==> config.mk <==
export PLATFORM = ihp-sg13g2
export DESIGN_NAME = mips_boot_loader
export DESIGN_NICKNAME = d
export VERILOG_FILES = /design/src/rtl/mips_boot_loader.sv
export SDC_FILE = /design/constraint.sdc
export NUM_CORES = 1
export LEC_CHECK = 0
export BUFFER_PORTS_ARGS = -buffer_cell sg13g2_buf_2
export CORE_UTILIZATION = 50
export CTS_BUF_LIST = sg13g2_buf_2 sg13g2_buf_4 sg13g2_buf_8
export CTS_CLUSTER_SIZE = 7
export DETAILED_ROUTE_END_ITERATION = 16
export MAX_ROUTING_LAYER = Metal4
export PLACE_DENSITY = 0.92
export SKIP_LAST_GASP = 1
export SLEW_MARGIN = 15
export SYNTH_ARGS = -nofsm -noshare
export SYNTH_HDL_FRONTEND = slang
export SYNTH_SLANG_ARGS = --single-unit
==> constraint.sdc <==
create_clock -name clk -period 1.4 [get_ports clk]
set_clock_uncertainty 0.2 [all_clocks]
set_input_delay 0.07 -clock clk [delete_from_list [all_inputs] [get_ports clk]]
set_output_delay 0.07 -clock clk [all_outputs]
set_load 0.03 [all_outputs]
==> src/rtl/mips_boot_loader.sv <==
// mips_boot_loader: accepts a program as a valid/ready word stream, writes it into
// instruction memory one word per transfer, then pulses start to launch the MIPS core.
module mips_boot_loader #(
   parameter int          DATA_W    = 32,
   parameter int          ADDR_W    = 10,
   parameter logic [31:0] BASE_ADDR = 32'h0
) (
   input  logic              clk,
   input  logic              rst_n,
   input  logic              load_req,
   input  logic              in_valid,
   input  logic [DATA_W-1:0] in_data,
   input  logic              in_last,
   output logic              in_ready,
   output logic              imem_we,
   output logic [31:0]       imem_addr,
   output logic [DATA_W-1:0] imem_wdata,
   output logic              start,
   output logic              busy,
   output logic              err,
   output logic [ADDR_W:0]   word_count
);
   typedef enum logic [2:0] {IDLE, LOAD, DRAIN, START, RUN, ERR} state_t;
   localparam logic [ADDR_W:0] LAST_SLOT = {1'b0, {ADDR_W{1'b1}}};
   state_t state;
   logic   take;
   // in_ready is only ever high in LOAD, so a transfer implies the LOAD state
   assign take = in_valid & in_ready;
   always_ff @(posedge clk or negedge rst_n) begin
      if (!rst_n) begin
         state      <= IDLE;
         in_ready   <= 1'b0;
         imem_we    <= 1'b0;
         imem_addr  <= '0;
         imem_wdata <= '0;
         start      <= 1'b0;
         busy       <= 1'b0;
         err        <= 1'b0;
         word_count <= '0;
      end else begin
         imem_we <= 1'b0;
         start   <= 1'b0;
         case (state)
            IDLE, RUN, ERR: if (load_req) begin
               state      <= LOAD;
               in_ready   <= 1'b1;
               busy       <= 1'b1;
               err        <= 1'b0;
               word_count <= '0;
            end
            LOAD: if (take) begin
               imem_we    <= 1'b1;
               imem_addr  <= BASE_ADDR + (32'(word_count) << 2);
               imem_wdata <= in_data;
               word_count <= word_count + 1'b1;
               if (in_last) begin
                  state    <= DRAIN;
                  in_ready <= 1'b0;
               end else if (word_count == LAST_SLOT) begin
                  state    <= ERR;
                  in_ready <= 1'b0;
                  busy     <= 1'b0;
                  err      <= 1'b1;
               end
            end
            DRAIN: begin
               state <= START;
               start <= 1'b1;
               busy  <= 1'b0;
            end
            START:   state <= RUN;
            default: state <= IDLE;
         endcase
      end
   end
endmodule

==> After elaboration in Yosys (flattened, before gate mapping) <==
Index checks and enable logic that the tools add are counted.
{ "op_classes": {"addsub": 1, "n_mul": 0, "n_div": 0, "order_cmp": 0, "n_eq_ne": 11, "n_shift": 0, "mux": 24, "bitwise_logic": 1, "reduce_logical": 10} }
{ "ops": {"columns": ["op", "count"], "rows": [
  ["$mux W11", 2],
  ["$pmux W11 S2", 1],
  ["$mux W1", 13],
  ["$mux W3", 4],
  ["$pmux W3 S4", 1],
  ["$add A11 B1 Y11 const B", 1],
  ["$eq A11 B10 Y1 const B", 1],
  ["$reduce_and A5 Y1", 2],
  ["$ne A2 B2 Y1 const B", 4],
  ["$eq A3 B2 Y1 const B", 2],
  ["$eq A3 B3 Y1 const B", 2],
  ["$reduce_and A3 Y1", 2],
  ["$pmux W1 S2", 2],
  ["$reduce_and A4 Y1", 1],
  ["$eq A3 B1 Y1 const B", 1],
  ["$logic_not A3 Y1", 1],
  ["$ne A3 B3 Y1 const B", 1],
  ["$pmux W1 S3", 1],
  ["$reduce_bool A3 Y1", 1],
  ["$reduce_or A3 Y1", 1],
  ["$reduce_and A2 Y1", 1],
  ["$reduce_bool A2 Y1", 1],
  ["$and A1 B1 Y1", 1]
]} }
{ "totals": {"reg_bits": 62, "latchBits": 0, "ram_bits": 0, "romBits": 0, "in_bits": 37, "memories": 0} }

==> Depth between registers and ports, before layout <==
Gate-level depths: netlist of run 1.
{ "logic_depth": {"depth_word": 5, "depth_mapped": 9, "ltp_nobuf": 5} }

==> Worst setup path after synthesis of run 1 <==
OpenSTA, ideal clock, no wires.
{ "synth_path": {"path_type": "register -> register", "start": "register word_count[1]", "end": "register word_count[9]", "setup_ns": 0.122, "arrival_time_ns": 1.047, "required_time_ns": 1.078, "slack_ns": 0.031, "path_stages_with_launch": 6, "path_buffers": 1, "period_less_slack_ns": 1.369, "cell_sequence": "dfrbpq_1 > and4_1 > buf_8 > nand4_1 > nor4_2 > mux2_1"} }
{ "synth_via": {"elab_chain_len": 3} }
{ "synth_rtl": {"columns": ["item", "line_no", "text"], "rows": [
  ["start: declaration", "21", "output logic [ADDR_W:0] word_count"],
  ["start signal: assignment", "55", "word_count <= word_count + 1'b1;"],
  ["$add A11 B1 Y11", "55", null],
  ["$mux W11", "51", "LOAD: if (take) begin"],
  ["$pmux W11 S2", "43", "case (state)"]
]} }
Every way passes these cells. The select of a mux whose other input is x is not followed.
A chain may end at the register's enable or synchronous reset.

==> Worst setup path after layout of run 1 <==
{ "layout_path": {"start": "register state[0]", "end": "register word_count[5]"} }
{ "layout_via": {"elab_chain_len": 4} }
{ "layout_rtl": {"columns": ["item", "line_no", "text"], "rows": [
  ["start: declaration", "25", "state_t state;"],
  ["start signal: assignment", "31", "state <= IDLE;"],
  ["start signal: assignment", "45", "state <= LOAD;"],
  ["start signal: assignment", "57", "state <= DRAIN;"],
  ["$eq A3 B3 Y1 / $logic_not A3 Y1 (equally long branches)", "43", null],
  ["$reduce_or A3 Y1", "43", null],
  ["$ne A2 B2 Y1 (no source line) / $reduce_bool A2 Y1 (equally long branches)", null, null],
  ["$reduce_and A3 Y1 (no source line)", null, null]
]} }
Parallel ways exist; a longest one is shown, timed or not.

==> results of run 1 <==
==> worst reg2reg max path, stage delays in order (launching register included) <==
cell,delay [ns]
dfrbpq_1,0.18
nor2b_2,0.13
mux2_1,0.27
buf_2,0.15
nor3_1,0.15
a21oi_1,0.12
==> area by class of cell <==
type	count	area [um^2]
Sequential cell	62	3037
Fill cell	375	2752
Timing Repair Buffer	168	1840
Multi-Input combinational cell	130	1673
Clock buffer	17	391.9
Tie cell	21	152.4
Inverter	8	48.99
Clock inverter	2	10.89
==> metrics by stage <==
stage	area (um^2)	cells	total power (uW)	hold WS (ns)
finish	7154	408	3984	0.09730
global placement	6115	350	2563	0.05861
CTS	7122	406	3956	0.08503
floorplan	5258	254	2499	-0.03299
detailed placement	6115	350	2569	0.05942
global route	7154	408	4091	0.08031
==> kinds of logic (layout without fill, tap and decap cells) <==
logic type / after synthesis / after routing / share of synthesized area [%]
mux: 49 / 49 / 17.42
other cells: 1 / 21 / 0.1419
buf+inv: 41 / 195 / 7.736
simple gates: 62 / 62 / 11.60
compound gates: 19 / 19 / 3.690
flops: 62 / 62 / 59.40
==> how the worst min path moves through the flow <==
| stage | from | endpoint | cells past startpoint |
|---|---|---|---|
| floorplan | rst_n | busy | 0 |
| global placement | in_data[27] | imem_wdata[27] | 2 |
| detailed placement | in_data[28] | imem_wdata[28] | 2 |
| CTS | in_data[2] | imem_wdata[2] | 3 |
| global route | in_data[27] | imem_wdata[27] | 3 |
| finish | in_data[17] | imem_wdata[17] | 3 |
==> sequential cells by signal, indices dropped and copies added, names as in the netlist <==
register    cells
busy            1
start           1
in_ready        1
imem_we         1
word_count     11
imem_wdata     32
imem_addr      11
err             1
state           3
==> per-layer routing <==
metal   up-vias  GRT usage, %  part of all wire, %  wire length, um
Metal4        0             0                  1.9              246
Metal1     1169             -                    -                -
Metal2     1138         24.52                   54             6901
Metal5        -             -                    0                0
Metal3       70         14.20                   44             5537
==> placed cells by master (no fill, tap or decap), types with 2 or more instances in the layout <==
cell,instances
a21oi_1,7
mux2_1,48
nand2_1,8
buf_1,22
nor3_2,3
o21ai_1,8
inv_1,9
nor2_1,12
buf_2,103
and2_1,8
nor2b_1,3
buf_8,22
dlygate4sd3_1,37
nand3_1,7
and4_1,2
a221oi_1,2
nand4_1,5
nor3_1,7
dfrbpq_1,62
tielo,21
==> power groups by stage <==
stage               registers (uW)  clock network [uW]  logic (uW)
floorplan                     2440                   0        62.0
global placement              2420                   0         142
detailed placement            2420                   0         147
CTS                           2400                1350         209
global route                  2400                1460         232
finish                        2400                1370         218
==> timing repair <==
| item | CTS | global route |
|---|---|---|
| hold buffers | 37 | 0 |
| hold endpoints to repair | 63 | 0 |
| setup endpoints to repair | 0 | 3 |
| gates resized for setup | 0 | 1 |
| setup buffers | 0 | 2 |
==> synthesized netlist by cell type, types with 2 or more instances <==
cell type,instances
a21oi_1,7
a221oi_1,2
and2_1,8
and4_1,2
buf_1,23
buf_2,2
buf_4,3
buf_8,5
dfrbpq_1,62
inv_1,7
mux2_1,48
nand2_1,8
nand3_1,7
nand4_1,5
nor2_1,12
nor2b_1,3
nor3_1,7
nor3_2,3
o21ai_1,8
==> metrics, run 1 <==
buffering stage count on the worst path with inverters included 1; floorplan core area 0.009907 mm^2; width of the die 136.1 um; weighted congestion reported at the end of routability-driven placement 0.6479; actual slew at the worst max-slew pin 0.2310 ns; Tcrit/Tclk final 94.39%; netlist area before placement 0.005113 mm^2; path type of the worst setup path flop to flop; antenna violations before repair 0; worst-path fanout max 8; Setup crit start state[0]; aggregate global routing overflow 0; status finished with violations; sw frac 15.66%; Routed WL per cell 31.09 um; vias in the first global route 2462; Initial Utilization 51.61%; post-layout net count 445; Final min period 1.321 ns; category of cells accounting for the largest share of critical-path delay simple AND/OR/NAND/NOR gates; relative contribution of the clock network to total power 34.3%; number of buffers added by the clock tree synthesis step 17; count of final max-slew check failures 0; # IOs 117; antenna-violating nets left 0; worst reg-to-reg path cell count 5; wire length of the first global-routing pass 18600 um; largest net degree at the start of global routing 17; internal power summed over all cells 3360 uW; Max-cap violations 0; post-synthesis to final-layout area growth 39.92%; combinational group share of total power 5.5%; number of hold violations in the final report 0; Initial DRT Pass Iterations 4; Max stage delay cell, worst path mux2_1; startpoint of the lowest-slack register-to-register path state[0]; Highest Clock Rate 0.7567 GHz; cell count along the critical path 5; utilization of the core after routing 72.22%; flop and latch count out of synthesis 62; Critical Path Max Stage Delay 0.27 ns; via density per instance 5.826; Primary FF master, synth dfrbpq_1; Setup-failing EPs final 0; power density of the placed cells 556.9 mW/mm^2; critical path data arrival time 1.32 ns; top cells by area, synth dfrbpq_1 59%, mux2_1 17%, buf_1 3.3%; clock latency of the later-clocked register in the worst-skew pair 0.33 ns; endpoint of the worst setup timing path word_count[5]; Taps Inserted 0; clock-pin slew reported for the worst setup and hold paths after clock tree synthesis 0.03 ns; CP Cell Sequence nor2b_2, mux2_1, buf_2, nor3_1, a21oi_1; unrepaired setup endpoints after global routing no; area enclosed by the die boundary 0.01853 mm^2; number of max-fanout violations in the final report 1; post-synthesis area per instance 21.85 um^2; die height 136.1 um; switching pwr 623.9 uW; R2R Setup Slk 0.08 ns; failing checks max-fanout violations; Worst setup EP type flop; Routed Wire Length 12690 um; sequential group share of total power 60.2%; leak pwr 0.2468 uW; Unique masters post-synth 31; global-route usage over all layers 13.02%; Clock Tree Buf Depth 2; setup TNS 0 ns; class of the most critical hold timing path input port to flop; number of DRC violations after detailed-routing iteration 0 158; row count 26; Relative slew margins 90.79%; CTS tree done; count of synthesis-stage warnings from yosys 1; fraction of final layout cells with drive strength greater than 1 32.84%; clock tree root buffer cell buf_4; nature of the critical path startpoint flop; top-area cell type share of the netlist area 59.40%; Antenna diodes 0; sinks on the clock net 62; total number of vias 2377; top cell type by total area after synthesis dfrbpq_1; endpoint of the most critical register-to-register path word_count[5]; count of port buffers added during placement 95; detailed placement HPWL 8307 um; VDD IR max 4.041 mV; sequential element share of the synthesized area 59.40%; number of instances in the synthesized netlist 234; required time of the critical path 1.40 ns; crit path setup slack, layout 0.07854 ns; CTS H-tree lvls 4; residual DRC count 0; setup slack at placement 0.09306 ns
Power figures use the tool's default switching activity.
==> run 2, diff against run 1 <==
==> constraint.sdc (replaced) <==
create_clock -name clk -period 1.5 [get_ports clk]
set_clock_uncertainty 0.2 [all_clocks]
set_input_delay 0.075 -clock clk [delete_from_list [all_inputs] [get_ports clk]]
set_output_delay 0.075 -clock clk [all_outputs]
set_load 0.03 [all_outputs]
==> run 2 against run 1 <==
The run still ends with max-fanout violations unresolved. Routed wire length is 0.65% lower. Sequential share of layout area is 0.90 points higher. Non-clock buffer count is 8 lower. Critical path type unchanged. Largest power group unchanged. Highest routed layer unchanged.
==> metrics, run 2 (synthesis gave the netlist of run 1 again) <==
status finished with violations; failing checks max-fanout violations; count of port buffers added during placement 95; post-layout net count 437; largest net degree at the start of global routing 17; clock-pin slew reported for the worst setup and hold paths after clock tree synthesis 0.03 ns; detailed placement HPWL 8129 um; Clock Tree Buf Depth 2; Final min period 1.398 ns; number of hold violations in the final report 0; weighted congestion reported at the end of routability-driven placement 0.6574; Reg with most FFs imem_wdata; leak pwr 0.2482 uW; aggregate global routing overflow 0; class of the most critical hold timing path input port to flop; area enclosed by the die boundary 0.01853 mm^2; Tcrit/Tclk final 93.23%; critical path data arrival time 1.41 ns; clock tree root buffer cell buf_4; number of DRC violations after detailed-routing iteration 0 197; Critical Path Max Stage Delay 0.22 ns; CTS H-tree lvls 4; number of max-fanout violations in the final report 1; post-synthesis to final-layout area growth 37.01%; path type of the worst setup path flop to flop; VDD IR max 11.71 mV; total design power 3701 uW; residual DRC count 0; via density per instance 5.853; Max-cap violations 0; fraction of final layout cells with drive strength greater than 1 31.50%; required time of the critical path 1.51 ns; highest-utilization routing layer at the global route stage Metal2; CTS tree done; Antenna diodes 0; count of final max-slew check failures 0; wire length of the first global-routing pass 18410 um; # IOs 117; setup slack at placement 0.06936 ns; crit path setup slack, layout 0.1015 ns; power density of the placed cells 528.4 mW/mm^2; antenna violations before repair 0; number of buffers added by the clock tree synthesis step 17; width of the die 136.1 um; Routed Wire Length 12600 um; Metal4 global-route usage 0.1273%; Metal3 Use GR 14.39%; actual slew at the worst max-slew pin 0.2476 ns; row count 26; vias in the first global route 2464; Taps Inserted 0; antenna-violating nets left 0; global-route usage over all layers 13.04%; global-route track usage on Metal2 24.21%; Hold Worst Slack 0.09943 ns; Initial Utilization 51.61%; nature of the critical path startpoint flop; floorplan core area 0.009907 mm^2; Setup-failing EPs final 0; worst-path fanout max 8; Highest Clock Rate 0.7151 GHz; total number of vias 2341; die height 136.1 um; Largest register FFs 32; Relative slew margins 90.13%; buffering stage count on the worst path with inverters included 3; Worst setup EP type flop; Initial DRT Pass Iterations 4; clock latency of the later-clocked register in the worst-skew pair 0.33 ns; commonest cells after routing, fill and taps aside 99 x buf_2, 62 x dfrbpq_1, 48 x mux2_1; Non-Filler Cell Area, Final 0.007005 mm^2; sinks on the clock net 62; Max stage delay cell, worst path dfrbpq_1; unrepaired setup endpoints after global routing no; category of cells accounting for the largest share of critical-path delay buffers and inverters; Routed WL per cell 31.51 um; Regs by FF count imem_wdata x32, imem_addr x11, word_count x11; CP Cell Sequence and2_1, nand3_1, inv_4, buf_4, buf_8, mux2_1; Area after DPL 0.006011 mm^2; most common library cell in the layout ignoring fill and taps buf_2; setup TNS 0 ns
run 2: worst min-delay path: stages:
cell and delay, ns:
dlygate4sd3_1 0.34, buf_2 0.07, mux2_1 0.08
run 2: timing repair:
action / CTS / global route
hold endpoints to repair: 58 / 0
setup buffers: 0 / 0
hold buffers: 36 / 0
resized for setup: 0 / 2
setup endpoints to repair: 0 / 7
run 2: cell type report:
cell class / count / area, um^2
clock buffers: 17 / 391.9
clock inverters: 2 / 10.89
fillers: 387 / 2901
inverters: 8 / 48.99
multi-input cells: 130 / 1673
flip-flops and latches: 62 / 3037
tie cells: 21 / 152.4
repair buffers: 160 / 1691
run 2: final timing paths:
check / start / to / slack (ns) / cells after the start
setup / recovery: in_ready / imem_wdata[30] / 0.10 / 6
hold / removal: in_data[16] / imem_wdata[16] / 0.1 / 3
setup reg to reg: in_ready / imem_wdata[30] / 0.10 / 6
hold reg to reg: err / err / 0.11 / 2
max in group asynchronous: rst_n / state[0] / 0.54 / 4
min in group asynchronous: rst_n / word_count[10] / 0.26 / 3
run 2: metrics by stage:
step / cells / utilization (%)
floorplan: 254 / -
detailed placement: 345 / 60.68
CTS: 400 / 70.68
global route: 400 / 70.71
finish: 400 / 70.71
global placement: 345 / 60.68
run 2: routing by layer:
layer   vias up  wire (um)
Metal5        -          0
Metal4        0        433
Metal3       86       5619
Metal2     1099       6550
Metal1     1156          -
run 2: power breakdown:
part | internal, uW | switching (uW)
Clock | 806 | 458
Sequential | 2230 | 7.86
Combinational | 93.7 | 102
==> run 3, diff against run 2 <==
--- a/config.mk
+++ b/config.mk
@@ -12,6 +12,7 @@
 export DETAILED_ROUTE_END_ITERATION = 16
 export MAX_ROUTING_LAYER = Metal4
 export PLACE_DENSITY = 0.92
+export SETUP_SLACK_MARGIN = 0.3
 export SKIP_LAST_GASP = 1
 export SLEW_MARGIN = 15
 export SYNTH_ARGS = -nofsm -noshare
==> constraint.sdc (replaced) <==
create_clock -name clk -period 1.8 [get_ports clk]
set_clock_uncertainty 0.2 [all_clocks]
set_input_delay 0.09 -clock clk [delete_from_list [all_inputs] [get_ports clk]]
set_output_delay 0.09 -clock clk [all_outputs]
set_load 0.03 [all_outputs]
==> run 3 against run 2 <==
The run still ends with max-fanout violations unresolved. Maximum frequency down 2.1%. Via count down 1.2%. Register-to-register slack better by 0.27 ns. Routed wire length up 3.2%. Final cell count down 0.75%. Non-clock buffer count down 3. Count of clock-buffer cells in the layout unchanged. Power down 16%. Largest power group unchanged. Highest routed layer unchanged.
==> metrics, run 3 (synthesis gave the netlist of run 1 again) <==
combinational group share of total power 5.2%; Regs by FF count imem_wdata x32, imem_addr x11, word_count x11; startpoint of the lowest-slack register-to-register path word_count[1]; global-route usage over all layers 13.44%; relative contribution of the clock network to total power 34.5%; Initial DRT Pass Iterations 4; Antenna diodes 0; Largest register FFs 32; fraction of final layout cells with drive strength greater than 1 31.49%; actual slew at the worst max-slew pin 0.2487 ns; Final min period 1.428 ns; setup TNS 0 ns; number of DRC violations after detailed-routing iteration 0 134; total number of vias 2313; clock tree root buffer cell buf_4; cell depth of the worst hold path 3; number of max-fanout violations in the final report 1; number of buffers added by the clock tree synthesis step 17; Routed Metal4 length 519 um; status finished with violations; wire length of the first global-routing pass 19130 um; aggregate global routing overflow 0; R2R Setup Slk 0.37 ns; path type of the worst setup path flop to flop; sequential group share of total power 60.3%; residual DRC count 0; nature of the critical path startpoint flop; floorplan core area 0.009907 mm^2; clock-pin slew reported for the worst setup and hold paths after clock tree synthesis 0.03 ns; Max-cap violations 0; sinks on the clock net 62; # IOs 117; vias in the first global route 2488; Worst setup EP type flop; worst reg-to-reg path cell count 4; Critical Path Max Stage Delay 0.28 ns; Setup-failing EPs final 0; count of final max-slew check failures 0; Tcrit/Tclk final 79.34%; Fill cells 391; die height 136.1 um; Reg with most FFs imem_wdata; Clock Tree Buf Depth 2; detailed placement HPWL 8434 um; CP Cell Sequence and4_1, nand4_1, nor4_2, mux2_1; weighted congestion reported at the end of routability-driven placement 0.6581; antenna violations before repair 0; unrepaired setup endpoints after global routing no; width of the die 136.1 um; Highest Clock Rate 0.7002 GHz; Area after DPL 0.005958 mm^2; Taps Inserted 0; count of port buffers added during placement 95; hold worst-path end imem_wdata[17]; Routed Wire Length 13000 um; CTS tree done; commonest cells after routing, fill and taps aside 98 x buf_2, 61 x dfrbpq_1, 48 x mux2_1; Relative slew margins 90.08%; critical path data arrival time 1.44 ns; post-layout net count 434; number of hold violations in the final report 0; CTS H-tree lvls 4; clock latency of the later-clocked register in the worst-skew pair 0.33 ns; Initial Utilization 51.61%; via density per instance 5.826; post-route Metal2 wirelength 6649 um; utilization of the core after routing 70.42%; internal power summed over all cells 2610 uW; Non-Filler Cell Area, Final 0.006976 mm^2; Routed WL per cell 32.75 um; most common library cell in the layout ignoring fill and taps buf_2; Metal3 Wirelength 5834 um; row count 26; worst-path fanout max 8; sw frac 15.82%; class of the most critical hold timing path input port to flop; Max stage delay cell, worst path and4_1; antenna-violating nets left 0; switching pwr 490.6 uW; worst hold path startpoint in_data[17]; area enclosed by the die boundary 0.01853 mm^2; leak pwr 0.2498 uW; largest net degree at the start of global routing 17; endpoint of the most critical register-to-register path word_count[9]; power density of the placed cells 444.4 mW/mm^2; Hold Worst Slack 0.1143 ns; post-synthesis to final-layout area growth 36.44%; VDD IR max 7.107 mV; failing checks max-fanout violations; required time of the critical path 1.81 ns
run 3: layout make-up:
| cell class | count | area [um^2] | area share (%) |
|---|---|---|---|
| clock buffer | 17 | 391.9 | 5.618 |
| clock inverter | 2 | 10.89 | 0.1560 |
| inverter | 8 | 48.99 | 0.7022 |
| multi-input combinational | 130 | 1673 | 23.98 |
| sequential | 62 | 3039 | 43.56 |
| tie | 21 | 152.4 | 2.185 |
| timing repair buffer | 157 | 1660 | 23.80 |
run 3: per-stage QoR:
stage                     setup WS, ns  instances  power (uW)
final                           0.3719        397        3100
after global placement          0.3782        341        1989
after floorplan                 0.4314        254        1943
after detailed placement        0.3213        341        1993
after global routing            0.3024        397        3174
after CTS                       0.3150        397        3086
run 3: power by group through the flow:
stage / clock network, uW / logic, uW / registers, uW
after global routing: 1130 / 171 / 1870
after CTS: 1060 / 154 / 1870
after detailed placement: 0 / 105 / 1890
after floorplan: 0 / 48.2 / 1900
after global placement: 0 / 101 / 1890
final: 1070 / 161 / 1870
run 3: critical path: cells and delay by family (launching register included):
kind / cells / cell delay, ns
simple gates: 3 / 0.67
mux: 1 / 0.19
flops: 1 / 0.25
run 3: timing repair:
action                                  in CTS  in global routing
endpoints found under the setup margin       2                 31
pin swaps                                    0                  1
gates resized for setup                      1                  3
endpoints found under the hold margin       42                  0
hold buffers                                37                  0
setup buffers                                0                  0
run 3: worst max-delay path by stage:
stage,from,endpoint,cells past startpoint
6_report,word_count[1],word_count[9],4
5_1_grt,word_count[1],err,4
4_1_cts,state[0],imem_addr[10],5
3_5_place_dp,state[0],imem_wdata[26],6
3_3_place_gp,state[0],word_count[9],5
2_1_floorplan,word_count[1],word_count[9],5
run 3: metal layers:
layer	global-route usage, %	vias up	share of wire [%]
Metal1	-	1144	-
Metal2	24.54	1081	51
Metal3	14.96	88	45
Metal4	0.3564	0	4.0
Metal5	-	-	0
